**config.mk**
```make
export PLATFORM = asap7
export DESIGN_NAME = dmem_arb
export DESIGN_NICKNAME = d
export VERILOG_FILES = /design/src/rtl/dmem_arb.sv
export SDC_FILE = /design/constraint.sdc
export NUM_CORES = 1
export LEC_CHECK = 0
export ABC_AREA = 1
export BUFFER_PORTS_ARGS = -buffer_cell BUFx2_ASAP7_75t_R
export CORE_MARGIN = 1.2
export CORE_UTILIZATION = 25
export CORNER = BC
export DETAILED_ROUTE_END_ITERATION = 7
export GPL_ROUTABILITY_DRIVEN = 0
export GPL_TIMING_DRIVEN = 0
export SETUP_SLACK_MARGIN = 50.0
export SLEW_MARGIN = 20
export SYNTH_ARGS = -nofsm -noshare
export SYNTH_HDL_FRONTEND = slang
export SYNTH_SLANG_ARGS = --single-unit
export TNS_END_PERCENT = 30
```
**constraint.sdc**
```tcl
# times in ps, capacitances in fF
create_clock -name iw_clk -period 408 [get_ports iw_clk]
set_input_delay 0 -clock iw_clk [delete_from_list [all_inputs] [get_ports iw_clk]]
set_output_delay 0 -clock iw_clk [all_outputs]
set_load 1 [all_outputs]
```
**src/rtl/dmem_arb.sv**
```systemverilog
// dmem_arb: two-requester arbiter for one data-memory port, with tagged read-response routing.
// Optional build macro DMEM_ARB_RR_EN turns the default fixed priority into round-robin.
`ifndef HBIT_ADDR
`define HBIT_ADDR 47
`endif
module dmem_arb #(
    parameter int LOCK_MAX = 8
) (
    input  logic                 iw_clk,
    input  logic                 iw_rst,
    input  logic                 iw_req0_valid,
    output logic                 ow_req0_ready,
    input  logic                 iw_req0_we,
    input  logic [`HBIT_ADDR:0]  iw_req0_addr,
    input  logic [`HBIT_ADDR:0]  iw_req0_wdata,
    input  logic                 iw_req0_is48,
    output logic                 or_rsp0_valid,
    output logic [`HBIT_ADDR:0]  ow_rsp0_rdata,
    input  logic                 iw_req1_valid,
    output logic                 ow_req1_ready,
    input  logic                 iw_req1_we,
    input  logic [`HBIT_ADDR:0]  iw_req1_addr,
    input  logic [`HBIT_ADDR:0]  iw_req1_wdata,
    input  logic                 iw_req1_is48,
    input  logic                 iw_req1_lock,
    output logic                 or_rsp1_valid,
    output logic [`HBIT_ADDR:0]  ow_rsp1_rdata,
    output logic                 or_mem_we,
    output logic [`HBIT_ADDR:0]  or_mem_addr,
    output logic [`HBIT_ADDR:0]  or_mem_wdata,
    output logic                 or_mem_is48,
    input  logic [`HBIT_ADDR:0]  iw_mem_rdata,
    output logic                 or_owner
);
    localparam int CW = $clog2(LOCK_MAX + 1);
    localparam logic [CW-1:0] LMAX = CW'(LOCK_MAX);

    logic          r_g1;
    logic [CW-1:0] r_lock_cnt;
    logic          r_c_v;
    logic          r_c_id;
    logic          w_lock;
    logic          w_rr;
    logic          w_g0;
    logic          w_g1;
    logic          w_acc;
    logic          w_we;

`ifdef DMEM_ARB_RR_EN
    logic r_last;
    assign w_rr = ~r_last;
    always_ff @(posedge iw_clk) begin
        if (iw_rst)
            r_last <= 1'b1;
        else if (w_acc)
            r_last <= w_g1;
    end
`else
    assign w_rr = 1'b0;
`endif

    // w_rr: requester 1 wins a contested, unlocked cycle
    assign w_lock = r_g1 & iw_req1_lock & iw_req1_valid;
    assign w_g1   = ~iw_rst & iw_req1_valid &
                    (~iw_req0_valid | (w_lock ? (r_lock_cnt < LMAX) : w_rr));
    assign w_g0   = ~iw_rst & iw_req0_valid & ~w_g1;
    assign w_acc  = w_g0 | w_g1;
    assign w_we   = w_g1 ? iw_req1_we : iw_req0_we;

    assign ow_req0_ready = w_g0;
    assign ow_req1_ready = w_g1;
    assign ow_rsp0_rdata = iw_mem_rdata;
    assign ow_rsp1_rdata = iw_mem_rdata;

    always_ff @(posedge iw_clk) begin
        if (iw_rst) begin
            r_g1          <= 1'b0;
            r_lock_cnt    <= '0;
            r_c_v         <= 1'b0;
            r_c_id        <= 1'b0;
            or_mem_we     <= 1'b0;
            or_mem_addr   <= '0;
            or_mem_wdata  <= '0;
            or_mem_is48   <= 1'b0;
            or_owner      <= 1'b0;
            or_rsp0_valid <= 1'b0;
            or_rsp1_valid <= 1'b0;
        end else begin
            r_g1          <= w_g1;
            r_lock_cnt    <= !w_g1 ? '0 : (w_lock & iw_req0_valid) ? r_lock_cnt + CW'(1) : r_lock_cnt;
            r_c_v         <= w_acc & ~w_we;
            or_mem_we     <= w_acc & w_we;
            or_rsp0_valid <= r_c_v & ~r_c_id;
            or_rsp1_valid <= r_c_v & r_c_id;
            if (w_acc) begin
                r_c_id       <= w_g1;
                or_owner     <= w_g1;
                or_mem_addr  <= w_g1 ? iw_req1_addr : iw_req0_addr;
                or_mem_wdata <= w_g1 ? iw_req1_wdata : iw_req0_wdata;
                or_mem_is48  <= w_g1 ? iw_req1_is48 : iw_req0_is48;
            end
        end
    end
endmodule

```
# --- After elaboration in Yosys (flattened, before gate mapping) ---
# Index checks and enable logic that the tools add are counted.
word_totals:
  register_bits: 107
  inputBits: 249
  out_inout_bits: 199
  elab_cells: 36
classes:
  n_addsub: 1
  order_cmp: 1
  mux: 5
  bitwise: 18
  n_reduce_logical: 1
op_table:
  columns: ["op", "count"]
  rows:
  - ["$mux 48", 2]
  - ["$and 1x1->1", 11]
  - ["$not 1->1", 5]
  - ["$add 4x1->4 const B", 1]
  - ["$lt 4x4->1 const B", 1]
  - ["$mux 1", 3]
  - ["$or 1x1->1", 2]
  - ["$reduce_or 2->1", 1]

# --- Depth between registers and ports, before layout ---
# Gate-level depths: netlist of the first run.
logic_depth:
  word_depth: 9
  mapped_depth: 8
  depth_no_buf: 7

# --- Worst setup path before layout of the first run ---
# No wires, ideal clock.
synth_path:
  path_type: "reg2reg"
  from: "reg r_g1"
  to: "reg or_mem_wdata[25]"
  setup_time_ps: 14.4
  t_arrival_ps: 149.7
  t_required_ps: 393.6
  slack_ps: 243.9
  path_stages_with_launch: 8
  n_path_buf: 3
  synth_period_minus_slack_ps: 164.1
  cell_sequence: "DFFHQNx1 -> NOR2x2 -> AOI21x1 -> BUFx3 -> BUFx6f -> BUFx5 -> NOR3x1 -> OAI21x1"
synth_via:
  elab_chain_cells: 8
  word_cells_on_any_way: 9
  cone_classes: "2 x mux; 7 x bitwise"
synth_lines:
  columns: ["element", "line", "rtl"]
  rows:
  - ["start: declaration", "38", "logic r_g1;"]
  - ["start signal: assignment", "89", "r_g1 <= w_g1;"]
  - ["$and 1x1->1 * (2 in series)", "63", "assign w_lock = r_g1 & iw_req1_lock & iw_req1_valid;"]
  - ["$mux 1 *", "65", "(~iw_req0_valid | (w_lock ? (r_lock_cnt < LMAX) : w_rr));"]
  - ["$or 1x1->1 *", "65", null]
  - ["$and 1x1->1 *", "64", "assign w_g1 = ~iw_rst & iw_req1_valid &"]
  - ["$not 1->1 (no line)", null, null]
  - ["$and 1x1->1", "66", "assign w_g0 = ~iw_rst & iw_req0_valid & ~w_g1;"]
  - ["$or 1x1->1", "67", "assign w_acc = w_g0 | w_g1;"]
  - ["end signal: assignment", "99", "or_mem_wdata <= w_g1 ? iw_req1_wdata : iw_req0_wdata;"]
  - ["end: declaration", "30", "output logic [`HBIT_ADDR:0] or_mem_wdata,"]
# Every way passes the cells marked *; elsewhere a longest branch is shown, timed or not.
# A chain may end at the register's enable or synchronous reset.

# --- Worst setup path in the final report of the first run ---
layout_path:
  from: "reg r_g1"
  to: "out ow_req0_ready"
layout_via:
  elab_chain_cells: 7
layout_lines:
  columns: ["element", "line", "rtl"]
  rows:
  - ["$and 1x1->1 (2 in series)", "63", null]
  - ["$mux 1", "65", null]
  - ["$or 1x1->1", "65", null]
  - ["$and 1x1->1", "64", null]
  - ["$not 1->1 (no line)", null, null]
  - ["$and 1x1->1", "66", null]
  - ["end: declaration", "12", "output logic ow_req0_ready,"]
# Every way passes these cells.

==> results of run 1 <==
==> repair_timing <==
item                                   in CTS  in global routing
endpoints found under the hold margin     107                107
setup buffers                               0                  0
hold buffers                              271                326
==> per-layer routing <==
layer	up-vias	track usage [%]	part of all wire, %
M6	0	0	0
M7	-	0	0
M3	781	15.2	46
M5	0	3.61	7.2
M2	5528	15.7	32
M1	4443	-	-
M4	266	5.67	15
==> power by group through the flow <==
stage | logic [mW] | registers, mW | clock network, mW
4_1_cts | 0.363 | 0.434 | 0.262
6_report | 0.431 | 0.434 | 0.255
3_3_place_gp | 0.297 | 0.448 | 0
2_1_floorplan | 0.170 | 0.448 | 0
5_1_grt | 0.450 | 0.436 | 0.271
3_5_place_dp | 0.298 | 0.449 | 0
==> final cells by class <==
cell class,instances,area [µm²]
tap,144,4.20
fill,1880,207
timing repair buffer,996,72.6
inverter,111,4.93
clock buffer,11,1.39
sequential,107,31.2
multi-input combinational,423,50.2
buffer,151,11.9
clock inverter,5,0.525
==> how the worst max path moves through the flow <==
stage	from	endpoint	slack [ps]
6_report	r_g1	ow_req0_ready	173
5_1_grt	r_g1	ow_req0_ready	160
4_1_cts	r_g1	ow_req0_ready	169
3_5_place_dp	r_g1	or_mem_addr[0]	223
3_3_place_gp	r_g1	or_mem_addr[2]	224
2_1_floorplan	r_g1	or_mem_wdata[25]	244
==> through the flow <==
stage          cell area, µm²  worst slack, ps
6_report                  177              173
5_1_grt                   177              160
4_1_cts                   153              169
3_5_place_dp              131              223
3_3_place_gp              131              224
2_1_floorplan            98.2              244
==> cell families after synthesis <==
| family | count (synthesis) | synth area share (%) |
|---|---|---|
| xor gates and xnor gates | 1 | 0.163 |
| DFF | 107 | 31.8 |
| and+or+nand+nor | 213 | 26.2 |
| buffers and inverters | 262 | 17.1 |
| AOI/OAI and AO/OA | 209 | 24.7 |
==> synth_stat cells (all sizes together) <==
cell,count,area (µm²)
AOI21,9,1.05
BUF,151,11.9
AND2,3,0.262
OR4,1,0.102
NAND2,103,9.07
OAI21,195,22.7
OA21,1,0.102
AO21,4,0.350
XOR2,1,0.160
INV,111,4.93
NOR2,5,0.496
NOR3,96,15.4
DFFHQN,107,31.2
AND3,5,0.437
==> worst max-delay path, delay by kind of cell, from the launching register on <==
family	cells	cell delay, ps
buffers and inverters	3	60
and+or+nand+nor	3	51
DFF	1	47
AOI/OAI and AO/OA	1	18
==> results.ini, run 1 <==
[global_routing]
track_usage_pct=8.13
grt_pass1_wl_um=5000
grt_remaining_overflow=0
grt_max_degree=19
grt_pass1_vias=9622

[synthesis]
ys_seq_area_share_pct=31.8
syn_area_per_cell_um2=0.124
netlist_instances=792
synth_cell_type_count=23
ys.warnings.count=1
synth-seq-cells=107
synth_area_um2=98.2
syn_nets=1041

[die]
num_rows=72
coreArea_um2=384
initial_core_util_pct=25.6
num_io_pins=448
die_area_um2=494
die_h_um=22.2
die_w_um=22.2

[clock_network]
cts.sink_count=107
cts_root_buffer=BUFx4
cts_buffer_depth=2
tritoncts=done
path_clk_slew_ps=25
cts_resized=0
insertion_delay_ps=53
cts-htree-levels=3
cts_made_buffers=9

[sta]
setup-violations-final=0
period_minus_slack_ps=235
hold_viol=37
skew_ps=3.11
slew_violations=0
fin_hold_ws_ps=-28.1
clock.fmax_mhz=4260
worst_pin_slew_ps=59.8
relSlewSlack_pct=81.3
fin_setup_tns_ps=0
rsz0062_at_grt=no
timing.final.crit_share_pct=57.5

[worst_setup_path]
setup.worst_path.start_class=flop
worstPathCellList=NOR2x2 > NAND2x1 > AOI21x1 > BUFx4f > INVx1 > AND3x1 > BUFx2
critical_path_class=reg2out
rrSetupSlack_ps=197
crit_arrival_ps=235
critPathMaxFanout=10
critPathMaxStageDelay_ps=47
end_kind=output port
crit-reg2reg-capture=or_mem_wdata[45]
rr_worst_depth=9
timing.rr.start=r_g1
crit_path_top_delay_cell=DFFHQNx1
worstPathRequired_ps=408

[detailed_routing]
drt-vias-per-instance=5.66
wl_m3_um=1740
drtAntennaViolNets=0
dr.pass1.iters=4
wl_per_cell_um=1.94
m4WireLength_um=554
drt_iter0_markers=58
drcViolationCount=0
wl_um=3790
wl_m2_um=1220
vias=11000

[cells_and_area]
mostFrequentLayoutCell=BUFx2
fin_nets=2048
antenna_cells=0
postLayoutCoreUtil_pct=46.0
drive_above_1_share_pct=65.0
finalNonFillerCells=1948
area_growth_pct=80.2
final_cell_mix=1122 x BUFx2, 195 x OAI21x1, 108 x INVx1
largestRegisters=or_mem_addr (48), or_mem_wdata (48), r_lock_cnt (4)

[power]
leakage_nw=101
comb_power_share_pct=38.5
p_switching_uw=361
p_clk_share_pct=22.8
intPower_uw=759
peakVddDrop_mv=2.18
powerDensity_nw_per_um2=6330
finalPower_mw=1.12
p_seq_share_pct=38.7
p_sw_share_pct=32.2

[run_status]
status=complete, but fails checks
violations=negative hold slack

[hold_path]
hp-start=iw_req0_wdata[37]
holdPathStages=4
hold_path.class=in2reg
hold_end=or_mem_wdata[37]

[run]
maxCapViolations=0

[placed_design]
place_hpwl_um=2600
dp.cells=1335
port_buffers=399

Power figures use the tool's default switching activity.
==> run 2, diff against run 1 <==
==> constraint.sdc (replaced) <==
# times in ps, capacitances in fF
create_clock -name iw_clk -period 230 [get_ports iw_clk]
set_input_delay 0 -clock iw_clk [delete_from_list [all_inputs] [get_ports iw_clk]]
set_output_delay 0 -clock iw_clk [all_outputs]
set_load 1 [all_outputs]
==> run 2 against run 1 <==
Compared with the run above: the flow still finishes with violations (negative hold slack); register-to-register slack worse by 150 ps; largest power group is now combinational logic; sequential power up 77%; largest cell class unchanged; die area stayed put; non-clock buffer count is 20 higher; sequential share of layout area decreased by 0.38 points.
==> results.ini, run 2 (synthesis results as in run 1) <==
[run_status]
status=complete, but fails checks
violations=negative hold slack

[global_routing]
grt_pass1_wl_um=5020  ; +0.32%
use_m2_pct=16.1  ; +0.44 points
grt_remaining_overflow=0  ; unchanged
grt_use_m4_pct=5.32  ; -0.35 points
use_m3_pct=15.2  ; -0.037 points
grt_max_degree=19  ; unchanged
grt_pass1_vias=9591  ; -0.32%
track_usage_pct=8.14  ; about the same
grt.busiest_layer=M2

[cells_and_area]
final_cell_mix=1120 x BUFx2, 195 x OAI21x1, 107 x INVx1
area_growth_pct=84.2
drive_above_1_share_pct=65.8  ; +0.77 points
largestRegisters=or_mem_addr (48), or_mem_wdata (48), r_lock_cnt (4)
finalNonFillerCells=1968  ; +1.0%
antenna_cells=0  ; unchanged
mostFrequentLayoutCell=BUFx2
fin_nets=2068  ; +0.98%

[sta]
fin_hold_ws_ps=-16.9  ; +11.2 ps
rsz0062_at_grt=yes
hold_viol=90  ; +140%
setup-violations-final=0  ; unchanged
skew_ps=2.98  ; -0.124 ps
worst_pin_slew_ps=65.0  ; +5.22 ps
clock.fmax_mhz=5210
fin_setup_tns_ps=0  ; unchanged
fin_ws_ps=38.2  ; -135 ps
relSlewSlack_pct=79.7  ; -1.6 points
period_minus_slack_ps=192
timing.final.crit_share_pct=83.4
slew_violations=0  ; unchanged

[clock_network]
path_clk_slew_ps=26  ; about the same
tritoncts=done
cts-htree-levels=3  ; unchanged
cts_made_buffers=9  ; unchanged
cts_root_buffer=BUFx4
cts.sink_count=107  ; unchanged
insertion_delay_ps=52  ; about the same
cts_buffer_depth=2  ; unchanged

[die]
initial_core_util_pct=25.6  ; unchanged
die_w_um=22.2  ; unchanged
coreArea_um2=384  ; unchanged
die_h_um=22.2  ; unchanged
die_area_um2=494  ; unchanged
num_rows=72  ; unchanged
num_io_pins=448  ; unchanged

[detailed_routing]
drcViolationCount=0  ; unchanged
drtAntennaViolNets=0  ; unchanged
drt-vias-per-instance=5.77  ; +1.9%
drt_iter0_markers=64  ; +10%
dr.pass1.iters=4  ; unchanged
wl_per_cell_um=2.05  ; +5.5%
vias=11300  ; +3.0%
wl_um=4040  ; +6.6%

[worst_setup_path]
worstPathRequired_ps=230  ; -178 ps
end_kind=output port
critical_path_class=reg2out
setup.worst_path.start_class=flop
critPathMaxFanout=4  ; -6
crit_arrival_ps=192  ; -43 ps

[hold_path]
hold_path.class=in2reg

[placed_design]
place_hpwl_um=2600  ; unchanged
dp.cells=1335  ; unchanged
dp_slack_ps=45.3  ; -178 ps
port_buffers=399  ; unchanged

[run]
maxCapViolations=0  ; unchanged

[power]
powerDensity_nw_per_um2=11100  ; +76%
peakVddDrop_mv=3.66  ; +68%
leakage_nw=102  ; +0.82%

[run 2: path summary, 6_finish.rpt]
path	cells past startpoint	slack, ps	from	end
max reg2reg	7	43	r_g1	or_mem_addr[29]
max	7	38	r_g1	ow_req0_ready
min	5	-17	iw_req1_wdata[5]	or_mem_wdata[5]
min reg2reg	2	41	r_c_v	or_rsp0_valid
[run 2: area by class of cell]
class	instances	area (µm²)
Timing Repair Buffer	1016	74.4
Clock buffer	11	1.39
Multi-Input combinational cell	423	50.8
Fill cell	1731	203
Clock inverter	5	0.525
Buffer	151	13.4
Tap cell	144	4.20
Inverter	111	4.97
Sequential cell	107	31.2
[run 2: layer usage]
| layer | wire [µm] | share of wire [%] | vias up |
|---|---|---|---|
| M1 | - | - | 4479 |
| M2 | 1280 | 32 | 5754 |
| M3 | 1940 | 48 | 838 |
| M4 | 544 | 13 | 275 |
| M5 | 276 | 6.8 | 0 |
| M6 | 0 | 0 | 0 |
| M7 | 0 | 0 | - |
[run 2: repair_timing]
action | in CTS | in global routing
resized for setup | 18 | 26
endpoints found under the hold margin | 107 | 97
hold buffers | 272 | 329
pin swaps | 3 | 8
cloned | 0 | 2
setup buffers | 7 | 7
setup endpoints to repair | 51 | 93
[run 2: power by group]
group	total [mW]	internal [mW]	switching, mW
registers	0.770	0.755	0.0156
logic	0.790	0.433	0.357
clock network	0.452	0.172	0.280
[run 2: critical path: stages, from the launching register on]
cell and delay (ps):
DFFHQNx1 47, NOR2x2 14, NAND2x2 10, AOI21x1 11, BUFx6f 17, INVx4 6
AND3x1 17, BUFx3 13
[run 2: metrics by stage]
stage	total power [mW]	utilization, %	cell area [µm²]
6_report	2.01	47.1	181
5_1_grt	2.07	47.1	181
4_1_cts	1.87	40.2	155
3_5_place_dp	1.32	34.2	131
3_3_place_gp	1.32	34.2	131
2_1_floorplan	1.10	-	98.2
==> run 3, diff against run 2 <==
--- a/config.mk
+++ b/config.mk
@@ -5,7 +5,7 @@
 export SDC_FILE = /design/constraint.sdc
 export NUM_CORES = 1
 export LEC_CHECK = 0
-export ABC_AREA = 1
+export ABC_AREA = 0
 export BUFFER_PORTS_ARGS = -buffer_cell BUFx2_ASAP7_75t_R
 export CORE_MARGIN = 1.2
 export CORE_UTILIZATION = 25
==> constraint.sdc (replaced) <==
# times in ps, capacitances in fF
create_clock -name iw_clk -period 190 [get_ports iw_clk]
set_input_delay 0 -clock iw_clk [delete_from_list [all_inputs] [get_ports iw_clk]]
set_output_delay 0 -clock iw_clk [all_outputs]
set_load 1 [all_outputs]
==> run 3 against run 2 <==
Compared with the run above: the flow now finishes without violations; critical endpoint unchanged; count of clock-buffer cells in the layout is 1 higher; critical path depth is 1 lower; non-clock buffer count is 1 lower; highest routed layer unchanged; via count grew 2.4%; utilization increased by 1.2 points; critical path type unchanged; flip-flop and latch count did not move.
==> results.ini, run 3 <==
[detailed_routing]
wl_m2_um=1340  ; +4.5%
drtAntennaViolNets=0  ; unchanged
drt-vias-per-instance=5.94  ; +3.0%
wl_m3_um=1890  ; -2.4%
dr.pass1.iters=4  ; unchanged
m4WireLength_um=459  ; -16%
vias=11600  ; +2.4%
drcViolationCount=0  ; unchanged
wl_um=4010  ; -0.62%
wl_per_cell_um=2.05  ; about the same
drt_iter0_markers=177  ; +180%
highest_layer=M5

[worst_setup_path]
critPathLaunch=r_g1
crit_arrival_ps=186  ; -5 ps
setup.worst_path.start_class=flop
worstPathCellList=INVx2 > AO31x2 > NAND2x2 > BUFx6f > AND3x1 > BUFx3
timing.rr.start=r_g1
crit_buf_inv=3  ; unchanged
rr_worst_depth=8  ; +1
cpLargestDelayFamily=flip-flops
crit_path_top_delay_cell=DFFHQNx1
cp.depth=6  ; -1
end_kind=output port
critPathMaxStageDelay_ps=45  ; -3 ps
critical_path_class=reg2out
critPathMaxFanout=4  ; unchanged
worstPathRequired_ps=190  ; -40 ps

[sta]
relSlewSlack_pct=84.9  ; +5.2 points
period_minus_slack_ps=186
slew_violations=0  ; unchanged
skew_ps=3.78  ; +0.790 ps
clock.fmax_mhz=5360
worst_pin_slew_ps=48.3  ; -16.8 ps
hold_viol=0  ; -100%
rsz0062_at_grt=yes
setup-violations-final=0  ; unchanged
fin_setup_tns_ps=0  ; unchanged
fin_ws_ps=3.57  ; -34.7 ps
timing.final.crit_share_pct=98.1

[clock_network]
path_clk_slew_ps=27  ; about the same
cts_root_buffer=BUFx4
insertion_delay_ps=52  ; about the same
cts_buffer_depth=2  ; unchanged
cts.sink_count=107  ; unchanged
cts_made_buffers=9  ; unchanged
cts-htree-levels=3  ; unchanged
tritoncts=done

[global_routing]
grt_pass1_wl_um=5150  ; +2.7%
grt_max_degree=17  ; -2
grt_remaining_overflow=0  ; unchanged
grt_pass1_vias=9722  ; +1.4%
track_usage_pct=9.00  ; +0.86 points

[die]
die_w_um=21.5  ; -3.4%
num_io_pins=448  ; unchanged
initial_core_util_pct=25.3  ; -0.27 points
die_h_um=21.5  ; -3.4%
num_rows=70  ; -2.8%
coreArea_um2=359  ; -6.5%
die_area_um2=461  ; -6.7%

[power]
powerDensity_nw_per_um2=14600  ; +31%
finalPower_mw=2.53  ; +26%
peakVddDrop_mv=4.54  ; +24%
leakage_nw=102  ; +0.90%

[synthesis]
synth-seq-cells=107  ; unchanged
syn_nets=1043  ; +0.19%
ys_seq_area_share_pct=34.3  ; +2.6 points
synth_area_leaders=DFFHQNx1 34%, AO221x1 15%, BUFx2 12%, AND3x1 9.6%, AND2x2 9.4%
ys.flop_type=DFFHQNx1
netlist_instances=794  ; +0.25%
syn_area_per_cell_um2=0.114  ; -7.7%
synth.most_common_cell=BUFx2
synth_area_um2=90.8  ; -7.5%
ys.warnings.count=1  ; unchanged
synth_top_cell_area_share_pct=34.3  ; +2.6 points
synth_commonest_cells=146 x BUFx2, 111 x INVx1, 107 x DFFHQNx1, 100 x AND3x1
synthArstFlopShare_pct=0  ; unchanged
yosysTopAreaCell=DFFHQNx1
synth_cell_type_count=29  ; +26%

[hold_path]
hold_path.class=in2reg
hp-start=iw_req1_wdata[40]
holdPathStages=6  ; +1

[cells_and_area]
fin_nets=2062  ; -0.29%
final_cell_mix=1134 x BUFx2, 110 x INVx1, 107 x DFFHQNx1
area_growth_pct=90.8
drive_above_1_share_pct=71.3  ; +5.5 points
largestRegisters=or_mem_addr (48), or_mem_wdata (48), r_lock_cnt (4)
n_fill_cell=1730  ; -0.058%
mostFrequentLayoutCell=BUFx2
antenna_cells=0  ; unchanged

[placed_design]
place_hpwl_um=2670  ; +2.5%
dp_slack_ps=20.9  ; -24.5 ps
port_buffers=398  ; -0.25%

[run]
maxCapViolations=0  ; unchanged

[run_status]
status=finished clean

==> run 3: worst reg2reg max path, stage by stage (launching register included) <==
cell      delay [ps]
DFFHQNx1          44
INVx2             10
AO31x2            20
BUFx3             15
BUFx6f            13
BUFx12f           14
BUFx12f           24
AND3x1            19
AO221x1           15
==> run 3: logic make-up after synthesis <==
family / synth area share [%]
and+or+nand+nor: 29.7
buffers and inverters: 18.7
AOI/OAI and AO/OA: 16.9
DFF: 34.3
xor gates and xnor gates: 0.353
==> run 3: layout make-up <==
class                           count  area (µm²)  area share, %
Timing Repair Buffer             1008        74.5           43.0
Multi-Input combinational cell    415        42.7           24.6
Sequential cell                   107        31.2           18.0
Buffer                            158        14.0           8.09
Inverter                          114        5.09           2.94
Tap cell                          140        4.08           2.36
Clock buffer                       12        1.46          0.841
Clock inverter                      3       0.248          0.143
==> run 3: report_power, final <==
| part | internal, mW | total, mW | switching, mW |
|---|---|---|---|
| Combinational | 0.622 | 0.996 | 0.373 |
| Sequential | 0.956 | 1.02 | 0.0651 |
| Clock | 0.202 | 0.513 | 0.311 |
==> run 3: repair_timing <==
action,CTS,global route
gates cloned,1,4
endpoints found under the hold margin,105,99
endpoints found under the setup margin,107,106
gates resized for setup,30,23
pin swaps,1,83
setup buffers,5,2
hold buffers,272,326
==> run 3: metrics by stage <==
| stage | std cells | hold slack (ps) | util [%] | area (µm²) |
|---|---|---|---|---|
| 2_1_floorplan | 794 | 9.41 | - | 91.1 |
| 4_1_cts | 1625 | -30.9 | 41.1 | 148 |
| 3_5_place_dp | 1332 | 22.3 | 34.6 | 124 |
| 3_3_place_gp | 1332 | 22.4 | 34.6 | 124 |
| 5_1_grt | 1957 | 0.476 | 48.2 | 173 |
| 6_report | 1957 | 3.54 | 48.2 | 173 |
==> run 3: path summary, 6_finish.rpt <==
path,endpoint,slack (ps)
worst max register to register,or_mem_wdata[4],6
worst min-delay path,or_mem_wdata[40],4
worst max-delay path,ow_req0_ready,4
worst min register to register,or_rsp0_valid,42
==> run 3: per-layer routing <==
metal	global-route usage, %	up-vias
M7	0	-
M6	0	0
M5	4.95	0
M4	3.93	335
M3	17.0	936
M2	18.4	5786
M1	-	4563
